### config.mk
export PLATFORM = asap7
export DESIGN_NAME = elevator_car_ctrl_flat
export DESIGN_NICKNAME = d
export VERILOG_FILES = /design/src/rtl/elevator_pkg.sv /design/src/rtl/elevator_car_ctrl_if.sv /design/src/rtl/call_latch.sv /design/src/rtl/elevator_car_ctrl.sv /design/src/flat_wrapper.sv
export SDC_FILE = /design/constraint.sdc
export NUM_CORES = 1
export LEC_CHECK = 0
export BUFFER_PORTS_ARGS = -buffer_cell BUFx3_ASAP7_75t_R
export CORE_ASPECT_RATIO = 0.5
export CORE_MARGIN = 1
export CORE_UTILIZATION = 35
export CORNER = TC
export DETAILED_ROUTE_END_ITERATION = 8
export REMOVE_ABC_BUFFERS = 1
export SYNTH_ARGS = -nofsm -noshare
export SYNTH_HDL_FRONTEND = slang
export SYNTH_SLANG_ARGS = --single-unit
### constraint.sdc
# times in ps, capacitances in fF
create_clock -name clk -period 1010 [get_ports clk]
set_input_delay 202 -clock clk [delete_from_list [all_inputs] [get_ports clk]]
set_output_delay 202 -clock clk [all_outputs]
set_load 2 [all_outputs]
### src/rtl/elevator_pkg.sv
// Shared constants for the elevator car controllers and the floor display side.
package elevator_pkg;

    localparam int unsigned FLOOR_W    = 5;
    localparam int unsigned MAX_FLOORS = 9;

    typedef logic [1:0] car_state_t;

    localparam car_state_t IDLE      = 2'd0;
    localparam car_state_t MOVE_UP   = 2'd1;
    localparam car_state_t MOVE_DOWN = 2'd2;
    localparam car_state_t DOOR_OPEN = 2'd3;

endpackage

### src/rtl/elevator_car_ctrl_if.sv
// Call-button / status bundle between one elevator car controller and its surroundings.
interface elevator_car_ctrl_if #(
    parameter int unsigned NUM_FLOORS = 9
);

    logic [NUM_FLOORS-1:0]            call_btn;
    logic [elevator_pkg::FLOOR_W-1:0] floor;
    logic                             moving;
    logic                             dir_up;
    logic                             door_open;
    logic [NUM_FLOORS-1:0]            pending;

    modport master (
        output call_btn,
        input  floor, moving, dir_up, door_open, pending
    );

    modport slave (
        input  call_btn,
        output floor, moving, dir_up, door_open, pending
    );

endinterface

### src/rtl/call_latch.sv
// Pending-request register with clear-over-set priority and here/above/below reduction
// relative to the current floor.
module call_latch
    import elevator_pkg::*;
#(
    parameter int unsigned NUM_FLOORS = 9
) (
    input  logic                  clk,
    input  logic                  rst_n,
    input  logic [NUM_FLOORS-1:0] set_i,
    input  logic                  clr_i,
    input  logic [FLOOR_W-1:0]    floor_i,
    output logic [NUM_FLOORS-1:0] pending_o,
    output logic                  set_here_o,
    output logic                  here_o,
    output logic                  above_o,
    output logic                  below_o
);

    logic [NUM_FLOORS-1:0] pending_q, pending_d;
    logic [NUM_FLOORS-1:0] here_mask;

    always_comb begin
        here_mask = '0;
        above_o   = 1'b0;
        below_o   = 1'b0;
        for (int i = 0; i < int'(NUM_FLOORS); i++) begin
            here_mask[i] = (FLOOR_W'(i + 1) == floor_i);
            if (FLOOR_W'(i + 1) > floor_i) above_o = above_o | pending_q[i];
            if (FLOOR_W'(i + 1) < floor_i) below_o = below_o | pending_q[i];
        end
    end

    assign here_o     = |(pending_q & here_mask);
    assign set_here_o = |(set_i & here_mask);

    // Clear is applied after set so a same-cycle press at the open floor is dropped.
    assign pending_d = (pending_q | set_i) & ~(here_mask & {NUM_FLOORS{clr_i}});

    always_ff @(posedge clk or negedge rst_n) begin
        if (!rst_n) pending_q <= '0;
        else        pending_q <= pending_d;
    end

    assign pending_o = pending_q;

endmodule

### src/rtl/elevator_car_ctrl.sv
// Single-car collective up/down scan controller with floor-travel and door-dwell timing.
module elevator_car_ctrl
    import elevator_pkg::*;
#(
    parameter int unsigned NUM_FLOORS  = 9,
    parameter int unsigned MOVE_CYCLES = 25000000,
    parameter int unsigned DOOR_CYCLES = 50000000
) (
    input  logic                 clk,
    input  logic                 rst_n,
    elevator_car_ctrl_if.slave   bus
);

    localparam int unsigned TIMER_MAX = (MOVE_CYCLES > DOOR_CYCLES) ? MOVE_CYCLES : DOOR_CYCLES;
    localparam int unsigned TIMER_W   = $clog2(TIMER_MAX + 1);

    localparam logic [TIMER_W-1:0] MOVE_LAST = TIMER_W'(MOVE_CYCLES - 1);
    localparam logic [TIMER_W-1:0] DOOR_LAST = TIMER_W'(DOOR_CYCLES - 1);
    localparam logic [FLOOR_W-1:0] TOP_FLOOR = FLOOR_W'(NUM_FLOORS);
    localparam logic [FLOOR_W-1:0] BOT_FLOOR = FLOOR_W'(1);

    car_state_t         state_q, state_d;
    logic [TIMER_W-1:0] timer_q, timer_d;
    logic [FLOOR_W-1:0] floor_q, floor_d;
    logic               last_up_q, last_up_d;

    logic here, above, below, set_here;

    call_latch #(
        .NUM_FLOORS (NUM_FLOORS)
    ) u_call_latch (
        .clk        (clk),
        .rst_n      (rst_n),
        .set_i      (bus.call_btn),
        .clr_i      (state_d == DOOR_OPEN),
        .floor_i    (floor_q),
        .pending_o  (bus.pending),
        .set_here_o (set_here),
        .here_o     (here),
        .above_o    (above),
        .below_o    (below)
    );

    always_comb begin
        state_d   = state_q;
        timer_d   = timer_q + TIMER_W'(1);
        floor_d   = floor_q;
        last_up_d = last_up_q;
        unique case (state_q)
            IDLE: begin
                timer_d = '0;
                if (here)       state_d = DOOR_OPEN;
                else if (above) state_d = MOVE_UP;
                else if (below) state_d = MOVE_DOWN;
            end
            MOVE_UP: begin
                last_up_d = 1'b1;
                // A zero timer marks the first cycle at a freshly reached floor.
                if (timer_q == '0 && here) begin
                    state_d = DOOR_OPEN;
                    timer_d = '0;
                end else if (floor_q >= TOP_FLOOR) begin
                    state_d = IDLE;
                    timer_d = '0;
                end else if (timer_q == MOVE_LAST) begin
                    floor_d = floor_q + FLOOR_W'(1);
                    timer_d = '0;
                end
            end
            MOVE_DOWN: begin
                last_up_d = 1'b0;
                if (timer_q == '0 && here) begin
                    state_d = DOOR_OPEN;
                    timer_d = '0;
                end else if (floor_q <= BOT_FLOOR) begin
                    state_d = IDLE;
                    timer_d = '0;
                end else if (timer_q == MOVE_LAST) begin
                    floor_d = floor_q - FLOOR_W'(1);
                    timer_d = '0;
                end
            end
            DOOR_OPEN: begin
                if (set_here) begin
                    timer_d = '0;
                end else if (timer_q == DOOR_LAST) begin
                    timer_d = '0;
                    if (last_up_q && above) state_d = MOVE_UP;
                    else if (below)         state_d = MOVE_DOWN;
                    else if (above)         state_d = MOVE_UP;
                    else                    state_d = IDLE;
                end
            end
            default: begin
                state_d = IDLE;
                timer_d = '0;
            end
        endcase
    end

    always_ff @(posedge clk or negedge rst_n) begin
        if (!rst_n) begin
            state_q   <= IDLE;
            timer_q   <= '0;
            floor_q   <= BOT_FLOOR;
            last_up_q <= 1'b1;
        end else begin
            state_q   <= state_d;
            timer_q   <= timer_d;
            floor_q   <= floor_d;
            last_up_q <= last_up_d;
        end
    end

    assign bus.floor     = floor_q;
    assign bus.moving    = (state_q == MOVE_UP) || (state_q == MOVE_DOWN);
    assign bus.dir_up    = (state_q == MOVE_UP);
    assign bus.door_open = (state_q == DOOR_OPEN);

endmodule

### src/flat_wrapper.sv
// flat-port wrapper written by rule: the top's interface ports become plain ports
module elevator_car_ctrl_flat import elevator_pkg::*;
#(
    parameter int unsigned NUM_FLOORS  = 9,
    parameter int unsigned MOVE_CYCLES = 25000000,
    parameter int unsigned DOOR_CYCLES = 50000000
)
  (clk, rst_n, bus_call_btn, bus_floor, bus_moving, bus_dir_up, bus_door_open, bus_pending);
  elevator_car_ctrl_if #(.NUM_FLOORS(NUM_FLOORS)) bus_i ();
  input  logic clk;
  input  logic rst_n;
  input wire logic [$bits(bus_i.call_btn)-1:0] bus_call_btn;
  output wire logic [$bits(bus_i.floor)-1:0] bus_floor;
  output wire logic [$bits(bus_i.moving)-1:0] bus_moving;
  output wire logic [$bits(bus_i.dir_up)-1:0] bus_dir_up;
  output wire logic [$bits(bus_i.door_open)-1:0] bus_door_open;
  output wire logic [$bits(bus_i.pending)-1:0] bus_pending;
  assign bus_i.call_btn = bus_call_btn;
  assign bus_floor = bus_i.floor;
  assign bus_moving = bus_i.moving;
  assign bus_dir_up = bus_i.dir_up;
  assign bus_door_open = bus_i.door_open;
  assign bus_pending = bus_i.pending;
  elevator_car_ctrl #(.NUM_FLOORS(NUM_FLOORS), .MOVE_CYCLES(MOVE_CYCLES), .DOOR_CYCLES(DOOR_CYCLES)) u_core (.clk(clk), .rst_n(rst_n), .bus(bus_i));
endmodule
======== Yosys cells after proc, flatten, opt, wreduce, memory -nomap -nowiden ========
Cells that the tools add are included.
cells by class
  reductions and logical operators ........ 9
  multiplexer cells ....................... 47
  bitwise logic cells ..................... 22
  add/subtract/negate cells ............... 3
  order comparisons ....................... 20
  equal/unequal tests ..................... 21
operator list
  kind                     number
  $mux W26                 7
  $pmux W26 S4             1
  $and A9 B9 Y9            4
  $mux W5                  6
  $add A26 B1 Y26 const B  1
  $eq A26 B25 Y1 const B   1
  $eq A26 B26 Y1 const B   1
  $logic_not A26 Y1        1
  $mux W2                  11
  $eq A3 B5 Y1 const A     4
  $gt A3 B5 Y1 const A     4
  $lt A3 B5 Y1 const A     4
  $mux W1                  19
  $reduce_or A9 Y1         2
  $or A1 B1 Y1             16
  $eq A2 B5 Y1 const A     2
  $eq A4 B5 Y1 const A     2
  $gt A2 B5 Y1 const A     2
  $gt A4 B5 Y1 const A     2
  $lt A2 B5 Y1 const A     2
  $lt A4 B5 Y1 const A     2
  $pmux W5 S2              1
  $not A9 Y9               1
  $or A9 B9 Y9             1
  other kinds (18)         25
storage, ports and cells
  output and inout port bits .............. 17
  register bits ........................... 43
  word-level logic and storage cells ...... 127

======== Longest topological paths before layout ========
Gate-level depths: netlist of the first run.
  depth after elaboration ................. 28
  gate-level depth with buffers ........... 10
  depth with buffers taken out ............ 7

======== Hierarchy ========
From an unflattened synthesis of the first run, not the netlist that was laid out.
unflattened totals
  cell total of the unflattened synthesis .. 340
  area, all modules ....................... 45.081 µm²
by module, submodules not included
  module             seq. area each (µm²)  cells an instance  times used  area each (µm²)
  elevator_car_ctrl  12.889                226                1           32.207
  call_latch         3.412                 114                1           12.874

======== Worst setup path after synthesis of the first run ========
No wires, ideal clock.
  path kind ............................... input to register
  from .................................... in bus_call_btn[4]
  to ...................................... reg u_core.u_call_latch.pending_q[1], in the netlist u_core.u_call_latch.pending_o[1]
  setup slack ............................. 569.9 ps
  stages .................................. 8
  arrival ................................. 421.0 ps
  cell sequence ........................... AND2x2 AND5x1 OR2x2 OR5x1 AOI22x1 OA21x2 BUFx2 OA31x2
on the way
  word-level cells in the longest chain between the ends .. 8
RTL lines
  element                               RTL line                 source
  start, declared                       flat_wrapper.sv:12       input wire logic [$bits(bus_i.call_btn)-1:0] bus_call_btn;
  $and A9 B9 Y9                         call_latch.sv:35         assign set_here_o = |(set_i & here_mask);
  $reduce_or A9 Y1                      call_latch.sv:35
  $mux W2                               elevator_car_ctrl.sv:84  if (set_here) begin
  $pmux W2 S4                           elevator_car_ctrl.sv:49  unique case (state_q)
  $eq A2 B2 Y1                          elevator_car_ctrl.sv:35  .clr_i (state_d == DOOR_OPEN),
  $and A9 B9 Y9                         call_latch.sv:38         assign pending_d = (pending_q | set_i) & ~(here_mask & {NUM_FLOORS{clr_i}});
  $not A9 Y9                            call_latch.sv:38
  $and A9 B9 Y9                         call_latch.sv:38
  net u_core.u_call_latch.pending_d[1]  call_latch.sv:20         logic [NUM_FLOORS-1:0] pending_q, pending_d;
  end signal, assigned                  call_latch.sv:42         else pending_q <= pending_d;
  end, declared                         call_latch.sv:20
The timed path passes the listed nets, and every way through them passes these cells.
A chain may end at the register's enable or synchronous reset.

======== Worst setup path after layout of the first run ========
  from .................................... reg u_core.floor_q[0], in the netlist u_core.bus.floor[0]
  to ...................................... out bus_floor[0]
RTL lines
  element                 RTL line                  source
  start, declared         elevator_car_ctrl.sv:24   logic [FLOOR_W-1:0] floor_q, floor_d;
  start signal, assigned  elevator_car_ctrl.sv:110  floor_q <= floor_d;
  end, declared           flat_wrapper.sv:13        output wire logic [$bits(bus_i.floor)-1:0] bus_floor;
No word-level cell between the ends.

==> results of run 1 <==
[kinds of logic (layout without fill, tap and decap cells)]
logic type | count (synthesis) | count (layout)
other cells | 1 | 43
compound gates | 55 | 55
simple gates | 163 | 163
xor+xnor | 11 | 11
buf+inv | 34 | 54
flops | 43 | 43
[metrics by stage]
stage,utilization,power [mW],cells
5_1_grt,0.4107,0.06479,425
4_1_cts,0.4107,0.06293,425
6_report,0.4107,0.06249,425
3_5_place_dp,0.4051,0.03659,418
2_1_floorplan,-,0.03451,335
3_3_place_gp,0.4051,0.03655,418
[cell type report]
cell class	count	area, sq um
clock inverters	1	0.07290
flip-flops and latches	43	16.30
multi-input cells	229	24.74
well taps	56	1.633
fillers	612	69.53
tie cells	43	1.881
repair buffers	27	2.362
clock buffers	6	0.5832
inverters	20	0.8748
[layer usage]
layer / wire (um) / track usage / share of wire
M5: 38 / 0.02404 / 0.041
M2: 369 / 0.1538 / 0.40
M4: 76 / 0.01678 / 0.082
M7: 0 / 0 / 0
M3: 440 / 0.1238 / 0.48
M6: 0 / 0 / 0
[registers in the layout, summed over array words and instances (netlist names)]
name                           cells
u_core.timer_q                    26
u_core.last_up_q                   1
u_core.bus.floor                   5
u_core.state_q                     2
u_core.u_call_latch.pending_o      9
[worst min-delay path by stage]
stage	end	startpoint	slack, ps
6_report	u_core.last_up_q	u_core.last_up_q	64
5_1_grt	u_core.last_up_q	u_core.last_up_q	66
4_1_cts	u_core.last_up_q	u_core.last_up_q	65
3_5_place_dp	u_core.last_up_q	u_core.last_up_q	66
3_3_place_gp	u_core.last_up_q	u_core.last_up_q	65
2_1_floorplan	u_core.last_up_q	u_core.last_up_q	60
[synthesized netlist by cell type, types with 7 or more instances]
cell,instances
INVx1,20
AND4x1,12
DFFASRHQNx1,43
OA31x2,7
BUFx2,14
AND3x1,31
OAI21x1,7
OR3x1,16
OR2x2,22
OR4x1,16
AND2x2,21
NAND2x1,23
[power groups by stage]
stage	sequential, mW	combinational (mW)	clock, mW
3_5_place_dp	0.0332	0.00336	0
4_1_cts	0.0322	0.00336	0.0274
6_report	0.0322	0.00339	0.0269
2_1_floorplan	0.0332	0.00127	0
5_1_grt	0.0321	0.00366	0.0290
3_3_place_gp	0.0332	0.00331	0
==> run summary, run 1 <==
Status = completed
Port bufs = 27
Post-synthesis xor/xnor area fraction = 0.04104
Worst path required time = 808 ps
Final min period = 513.7 ps
Adder-cell share of the synthesized area = 0
Cell count along the critical path = 2
Fmax achieved = 1947 MHz
CP startpoint kind = flip-flop
Compound-Gate Fraction of Synth Area = 0.1767
Actual slew at the worst max-slew pin = 183.7 ps
Final Max Tran Viols = 0
LEAKAGE = 43.29 nW
Final WL = 924 um
Slowest CP cell = DFFASRHQNx1
DR WL/cell = 2.174 um
Fin. Hold Viols = 0
Pre-CTS WS = 504.4 ps
Post-synth top area share = 0.3792
1st-iter DRT viols = 88
Sequential Power Share = 0.515
CP Capture Type = output port
Synthesized-area fraction occupied by and/or/nand/nor cells = 0.3579
Leading cell types in the layout, fill and taps excluded = DFFASRHQNx1, TIEHIx1, AND3x1
Critical path fanouts, max = 22
CTS tree = built
Die height = 9.836 um
Synth cell types = 35
Synth Cell Area = 42.98 sq um
Global Route Usage Sum = 0.06520
Switching power total = 0.01905 mW
Setup violators final = 0
P per Cell Area = 1290 mW/mm^2
Synth area leader = DFFASRHQNx1
Max stage delay on crit path = 137 ps
Vias in the first global route = 2,920
RSZ-0062 raised after global routing = false
Mapped Cells = 307
Max_slew headroom = 0.4260
Post-CTS setup buffers = 0
Hpwl dp = 672.6 um
Root buffer cell = BUFx4
Main synth FF type = DFFASRHQNx1
Skew final = 4.119 ps
# IOs = 28
Fin crit share = 0.5087
Arrival time of the worst setup path = 312 ps
Row cnt = 28
Hold-fix buffers, CTS = 0
Routed via count = 3,280
Initial core utilization = 0.3643
Clock transition at path regs = 25 ps
YS warnings = 1
Largest net degree at the start of global routing = 44
Worst Reg2Reg Path Length in Cells = 6
DIE AREA = 173.8 sq um
Comb pwr share = 0.054
Fin Setup TNS = 0 ps
Final instance area = 48.45 sq um
Switching Fraction = 0.3049
Maxcap violations = 0
Worst R2R End = u_core.timer_q[23]
Routability Congestion = 0.5671
Post_cts resized = 0
CTS buffer count = 5
DR pass1 iterations = 3
Largest family of logic cells by synthesized area = simple AND/OR/NAND/NOR gates
FF-to-FF Start = u_core.bus.floor[0]
Share of cells above drive strength 1 = 0.3117
First-pass GRT wire length = 1.483 mm
ANT cells = 0
CP Class = reg2out
Asr flop ratio synth = 1.000
Worst Hold Class = reg2reg
Max Root-Sink Buffers = 2
Area grow syn2layout = 12.72%
Nets = 380
WHS = 63.82 ps
Reg-to-reg setup timing slack = 517 ps
Area contributors post-synth = DFFASRHQNx1, AND3x1, NAND2x1, OR2x2, AND2x2
CTS sink cnt = 43
DRC = 0
Post-synthesis sequential area ratio = 0.3792
Clk pwr share = 0.431
Post-DR vias/cell = 7.718
Worst Setup SP = u_core.bus.floor[0]
Clock Latency Late Sink = 58 ps
Die Width = 17.67 um
Internal power = 0.04339 mW
DP Area = 47.79 sq um
Grt ovf = 0
Critical path buffers and inverters = 2
Cell family with most CP delay = flip-flops
H-Tree Depth = 2
Critical Path, Cell by Cell = INVx1 -> BUFx3
Final WS setup = 496.3 ps
Core area = 118.0 sq um
Setup crit end = bus_floor[0]
Syn_area_per_cell = 0.1400 sq um
Peak VDD IR = 0.4479 mV
Final ANT Viol Nets = 0
#FFs+latches synth = 43
Hold path cells = 1
Power figures use the tool's default switching activity.
==> run 2: changes to the inputs <==
==> constraint.sdc (replaced) <==
# times in ps, capacitances in fF
create_clock -name clk -period 485 [get_ports clk]
set_input_delay 97 -clock clk [delete_from_list [all_inputs] [get_ports clk]]
set_output_delay 97 -clock clk [all_outputs]
set_load 2 [all_outputs]
==> run 2 against run 1 <==
Critical endpoint is now u_core.timer_q[25]. Cell count grew 1.2%. Final area is 1.3% higher. Sequential share of layout area shrank 0.44 points. Core utilization grew 0.54 points. Worst hold slack lost 13 ps. Die area unchanged. Clock skew shrank 0.38 ps. Via count increased by 1.8%. Clock power increased to 2.5 times the previous value. Flip-flop and latch count is the same. Critical path depth grew 5.
==> run summary, run 2 (same netlist as run 1, synthesis figures left out) <==
Initial core utilization = 0.3643 (unchanged)
Routability Congestion = 0.5722 (+0.90%)
Critical Path, Cell by Cell = OR5x1 -> OR4x1 -> OR4x1 -> OR5x1 -> OR3x1 -> XOR2x2 -> AND2x4
Final ANT Viol Nets = 0 (unchanged)
Largest register FFs = 26 (unchanged)
Global Route Usage Sum = 0.06508 (-0.0001118)
Routed via count = 3,339 (+1.8%)
Die Width = 17.67 um (unchanged)
Area grow syn2layout = 14.21%
Cell family with most CP delay = simple AND/OR/NAND/NOR gates
First-pass GRT wire length = 1.475 mm (-0.54%)
# IOs = 28 (unchanged)
Peak VDD IR = 0.6208 mV (+39%)
Fin crit share = 0.8997
Final min period = 436.4 ps
DRC = 0 (unchanged)
Reg-to-reg setup timing slack = 49 ps (-468 ps)
CTS sink cnt = 43 (unchanged)
RSZ-0062 raised after global routing = false
Fmax achieved = 2292 MHz
Worst Hold Class = in2async
Final Max Tran Viols = 0 (unchanged)
Clock Latency Late Sink = 59 ps (about the same)
Hpwl dp = 684 um (+1.7%)
Post-DR vias/cell = 7.765 (+0.62%)
Reg with most FFs = u_core.timer_q
Setup violators final = 0 (unchanged)
Fin. Hold Viols = 0 (unchanged)
DR pass1 iterations = 3 (unchanged)
CTS tree = built
Final WL = 937 um (+1.4%)
Slowest CP cell = DFFASRHQNx1
Worst path required time = 528 ps (-280 ps)
Largest net degree at the start of global routing = 44 (unchanged)
Status = completed
Max Root-Sink Buffers = 2 (unchanged)
Arrival time of the worst setup path = 479 ps (+167 ps)
ANT cells = 0 (unchanged)
Post_cts resized = 0 (unchanged)
Core area = 118.0 sq um (unchanged)
Power after layout = 0.1421 mW (+130%)
M2 wire length = 368 um (-0.27%)
Die height = 9.836 um (unchanged)
DR WL/cell = 2.179 um (+0.23%)
Share of cells above drive strength 1 = 0.3209 (+0.009202)
CP Capture Type = flip-flop
H-Tree Depth = 2 (unchanged)
CP Class = reg2reg
Max stage delay on crit path = 80 ps (-57 ps)
Vias in the first global route = 2,938 (+0.62%)
Post-CTS setup buffers = 0 (unchanged)
Critical path buffers and inverters = 0 (-2)
LEAKAGE = 44.70 nW (+3.3%)
M3 global-route usage = 0.1303 (+0.006523)
Clock transition at path regs = 27 ps (+2 ps)
Leading cell types in the layout, fill and taps excluded = DFFASRHQNx1, TIEHIx1, AND3x1
Nets = 384 (+1.1%)
GRT M2 Usage = 0.1490 (-0.004791)
CP startpoint kind = flip-flop
Worst R2R End = u_core.timer_q[25]
DIE AREA = 173.8 sq um (unchanged)
Row cnt = 28 (unchanged)
GRT busiest layer = M2
Max_slew headroom = 0.5514 (+0.1254)
Worst Reg2Reg Path Length in Cells = 7 (+1)
FF-to-FF Start = u_core.timer_q[1]
Skew final = 3.741 ps (-0.3778 ps)
Grt ovf = 0 (unchanged)
Maxcap violations = 0 (unchanged)
M3 WL post-DR = 463 um (+5.2%)
Root buffer cell = BUFx4
M4 Wirelength = 76 um (unchanged)
Actual slew at the worst max-slew pin = 143.6 ps (-40.12 ps)
Worst Setup SP = u_core.timer_q[1]
Port bufs = 27 (unchanged)
Hold-fix buffers, CTS = 0 (unchanged)
P per Cell Area = 2894 mW/mm^2 (+120%)
1st-iter DRT viols = 71 (-19%)
Fin Setup TNS = 0 ps (unchanged)
Critical path fanouts, max = 5 (-77%)
Grt M4 use = 0.01855 (+0.001767)
CTS buffer count = 5 (unchanged)
## run 2: worst max-delay path by stage
stage | cells after the start | to | slack, ps
detailed placement | 7 | u_core.timer_q[25] | 56
floorplan | 6 | u_core.timer_q[23] | 55
finish | 7 | u_core.timer_q[25] | 49
CTS | 7 | u_core.timer_q[25] | 51
global route | 7 | u_core.timer_q[25] | 39
global placement | 7 | u_core.timer_q[25] | 61
## run 2: report_power, final
part | internal (mW) | switching [mW]
Sequential | 0.0669 | 0.000000000000000123
Clock | 0.0295 | 0.0386
Combinational | 0.00175 | 0.00523
## run 2: area by class of cell
class / count / area (sq um)
tie: 43 / 1.881
fill: 585 / 68.89
multi-input combinational: 229 / 24.74
clock inverter: 2 / 0.1750
inverter: 20 / 0.8748
clock buffer: 6 / 0.7144
sequential: 43 / 16.30
timing repair buffer: 31 / 2.770
tap: 56 / 1.633
## run 2: per-layer routing
layer / share of wire / up-vias
M1: - / 1210
M4: 0.081 / 27
M2: 0.39 / 1905
M5: 0.031 / 0
M7: 0 / -
M3: 0.49 / 197
M6: 0 / 0
## run 2: through the flow
stage | util | std cells | setup slack, ps | hold WS (ps) | cell area [sq um]
floorplan | - | 335 | 54.54 | 59.86 | 43.80
global placement | 0.4086 | 422 | 60.55 | 63.60 | 48.20
detailed placement | 0.4086 | 422 | 56.35 | 64.09 | 48.20
CTS | 0.4161 | 430 | 51.13 | 55.24 | 49.09
global route | 0.4161 | 430 | 38.70 | 51.58 | 49.09
finish | 0.4161 | 430 | 48.63 | 50.78 | 49.09
## run 2: worst reg2reg max path: stages (launching register included)
cell and delay (ps):
DFFASRHQNx1 80, OR5x1 67, OR4x1 56, OR4x1 57
OR5x1 66, OR3x1 39, XOR2x2 37, AND2x4 18
==> run 3: changes to the inputs <==
--- a/config.mk
+++ b/config.mk
@@ -8,7 +8,7 @@
 export BUFFER_PORTS_ARGS = -buffer_cell BUFx3_ASAP7_75t_R
 export CORE_ASPECT_RATIO = 0.5
 export CORE_MARGIN = 1
-export CORE_UTILIZATION = 35
+export CORE_UTILIZATION = 30
 export CORNER = TC
 export DETAILED_ROUTE_END_ITERATION = 8
 export REMOVE_ABC_BUFFERS = 1
==> constraint.sdc (replaced) <==
# times in ps, capacitances in fF
create_clock -name clk -period 370 [get_ports clk]
set_input_delay 74 -clock clk [delete_from_list [all_inputs] [get_ports clk]]
set_output_delay 74 -clock clk [all_outputs]
set_load 2 [all_outputs]
==> run 3 against run 2 <==
Combinational power up 33%. First-iteration DRC count down 18%. Non-clock buffer count up 39. Critical path depth up 1. Count of clock-buffer cells in the layout unchanged. Worst hold slack worse by 19 ps. Register-to-register slack worse by 42 ps. Die area up 14%. Largest power group is now sequential cells.
==> run summary, run 3 (same netlist as run 1, synthesis figures left out) <==
M2 wire length = 421 um (+14%)
Routability Congestion = 0.5795 (+1.3%)
Critical Path, Cell by Cell = OR5x1 -> OR4x1 -> OR4x1 -> BUFx3 -> OR3x1 -> OR2x2 -> XOR2x2 -> AND2x2
DRC = 0 (unchanged)
Worst Reg2Reg Path Length in Cells = 8 (+1)
Nets = 424 (+10%)
DR pass1 iterations = 4 (+1)
WHS = 31.96 ps (-18.82 ps)
Row cnt = 31 (+11%)
Cell family with most CP delay = simple AND/OR/NAND/NOR gates
Worst path required time = 413 ps (-115 ps)
GRT M2 Usage = 0.1488 (-0.0002233)
Sequential Power Share = 0.514 (+0.043)
Reg with most FFs = u_core.timer_q
1st-iter DRT viols = 58 (-18%)
Switching Fraction = 0.3064 (-0.002150)
Fin crit share = 0.9833 (+0.08362)
DR WL/cell = 2.107 um (-3.3%)
Number of fill cells = 707 (+21%)
# IOs = 28 (unchanged)
M3 WL post-DR = 487 um (+5.2%)
CP Class = reg2reg
Core area = 141.0 sq um (+20%)
Die height = 10.46 um (+6.4%)
Final ANT Viol Nets = 0 (unchanged)
Clock Latency Late Sink = 58 ps (about the same)
Vias in the first global route = 3,216 (+9.5%)
Share of cells above drive strength 1 = 0.3898 (+0.06897)
M3 global-route usage = 0.1258 (-0.004524)
Internal power = 0.1184 mW (+21%)
Non-filler cells, final = 475 (+10%)
Global Route Usage Sum = 0.06216 (-0.002928)
Post-layout util = 0.3745 (-0.04161)
Critical path fanouts, max = 4 (-1)
Fin. Hold Viols = 0 (unchanged)
Final WL = 1.001 mm (+6.8%)
FF-to-FF Start = u_core.timer_q[1]
Placed cell count = 463 (+9.7%)
DIE AREA = 198.1 sq um (+14%)
CP most frequent cell = OR4x1
Root buffer cell = BUFx4
CTS sink cnt = 43 (unchanged)
Max_slew headroom = 0.5639 (+0.01257)
GRT busiest layer = M2
Leading cell types in the layout, fill and taps excluded = BUFx3, DFFASRHQNx1, TIEHIx1
Largest net degree at the start of global routing = 44 (unchanged)
Reg-to-reg setup timing slack = 6 ps (-42 ps)
CTS buffer count = 5 (unchanged)
Area grow syn2layout = 22.86%
Die Width = 18.93 um (+7.1%)
ANT cells = 0 (unchanged)
Critical path buffers and inverters = 1 (+1)
Worst R2R End = u_core.timer_q[21]
Actual slew at the worst max-slew pin = 139.5 ps (-4.021 ps)
Comb pwr share = 0.054 (+0.005)
RSZ-0062 raised after global routing = true
Final Max Tran Viols = 0 (unchanged)
LEAKAGE = 53.52 nW (+20%)
Hpwl dp = 746.1 um (+9.1%)
Clock transition at path regs = 26 ps (about the same)
Clk pwr share = 0.432 (-0.048)
Fmax achieved = 2748 MHz (+20%)
Commonest non-fill, non-tap cell in the layout = BUFx3
Final min period = 363.8 ps (-72.53 ps)
Final WS setup = 6.163 ps (-42.47 ps)
H-Tree Depth = 2 (unchanged)
Arrival time of the worst setup path = 407 ps (-72 ps)
CTS tree = built
Max Root-Sink Buffers = 2 (unchanged)
Post-DR vias/cell = 7.240 (-6.8%)
Worst Hold Class = in2async
Switching power total = 0.05234 mW (+19%)
Grt ovf = 0 (unchanged)
Power after layout = 0.1708 mW (+20%)
Slowest CP cell = DFFASRHQNx1
Peak VDD IR = 1.038 mV (+67%)
Port bufs = 27 (unchanged)
Grt M4 use = 0.01446 (-0.004087)
Max stage delay on crit path = 63 ps (-17 ps)
Setup violators final = 0 (unchanged)
M4 Wirelength = 72 um (-5.3%)
Initial core utilization = 0.3048 (-0.05951)
First-pass GRT wire length = 1.610 mm (+9.2%)
Status = completed
Maxcap violations = 0 (unchanged)
CP Capture Type = flip-flop
P per Cell Area = 3235 mW/mm^2 (+12%)
Skew final = 4.924 ps (+1.183 ps)
Pre-CTS WS = -0.1354 ps (-56.49 ps)
Largest register FFs = 26 (unchanged)
CP startpoint kind = flip-flop
Routed via count = 3,439 (+3.0%)
## run 3: cell count changes in the layout (fill, tap and decap cells not counted)
cell / before / now
OA21x2: 6 / 7
BUFx10: 1 / 0
INVx1: 20 / 18
BUFx6f: 1 / 5
BUFx2: 0 / 1
INVx5: 1 / 0
INVx2: 0 / 2
BUFx3: 30 / 65
## run 3: worst max-delay path by stage
stage	startpoint	end	slack, ps	cells after the start
global placement	u_core.timer_q[1]	u_core.timer_q[21]	3	8
global route	u_core.timer_q[1]	u_core.timer_q[21]	-4	8
CTS	u_core.timer_q[0]	u_core.timer_q[25]	1	7
finish	u_core.timer_q[1]	u_core.timer_q[21]	6	8
floorplan	u_core.bus.floor[0]	u_core.timer_q[23]	-60	6
detailed placement	u_core.timer_q[1]	u_core.u_call_latch.pending_o[7]	-0.1	7
## run 3: what timing repair did
item                                   CTS  global route
hold buffers                             0             0
pin swaps                                3             5
endpoints found under the hold margin    0             0
gates resized for setup                  0             2
gates cloned                             1             0
setup endpoints to repair                6             9
setup buffers                            1             3
## run 3: metal layers
metal | up-vias | share of wire
M4 | 31 | 0.072
M6 | 0 | 0
M1 | 1291 | -
M3 | 172 | 0.49
M2 | 1945 | 0.42
M5 | 0 | 0.019
M7 | - | 0
## run 3: final cells by class
type	count	area (sq um)	area share
Clock inverter	1	0.07290	0.001380
Timing Repair Buffer	70	6.415	0.1215
Tap cell	62	1.808	0.03424
Tie cell	43	1.881	0.03562
Multi-Input combinational cell	230	24.84	0.4705
Sequential cell	43	16.30	0.3087
Inverter	20	0.9040	0.01712
Clock buffer	6	0.5832	0.01104
## run 3: through the flow
stage	setup TNS (ps)	cell area, sq um
final	0	52.81
after global routing	-6.959	52.81
after CTS	0	52.46
after detailed placement	-0.1367	51.61
after global placement	0	51.61
after floorplan	-1657	43.80
## run 3: power by group through the flow
stage | Sequential (mW) | Clock (mW) | Combinational (mW)
6_report | 0.0877 | 0.0738 | 0.00929
5_1_grt | 0.0877 | 0.0784 | 0.0101
4_1_cts | 0.0878 | 0.0751 | 0.00923
3_5_place_dp | 0.0907 | 0 | 0.00921
3_3_place_gp | 0.0907 | 0 | 0.00915
2_1_floorplan | 0.0907 | 0 | 0.00341
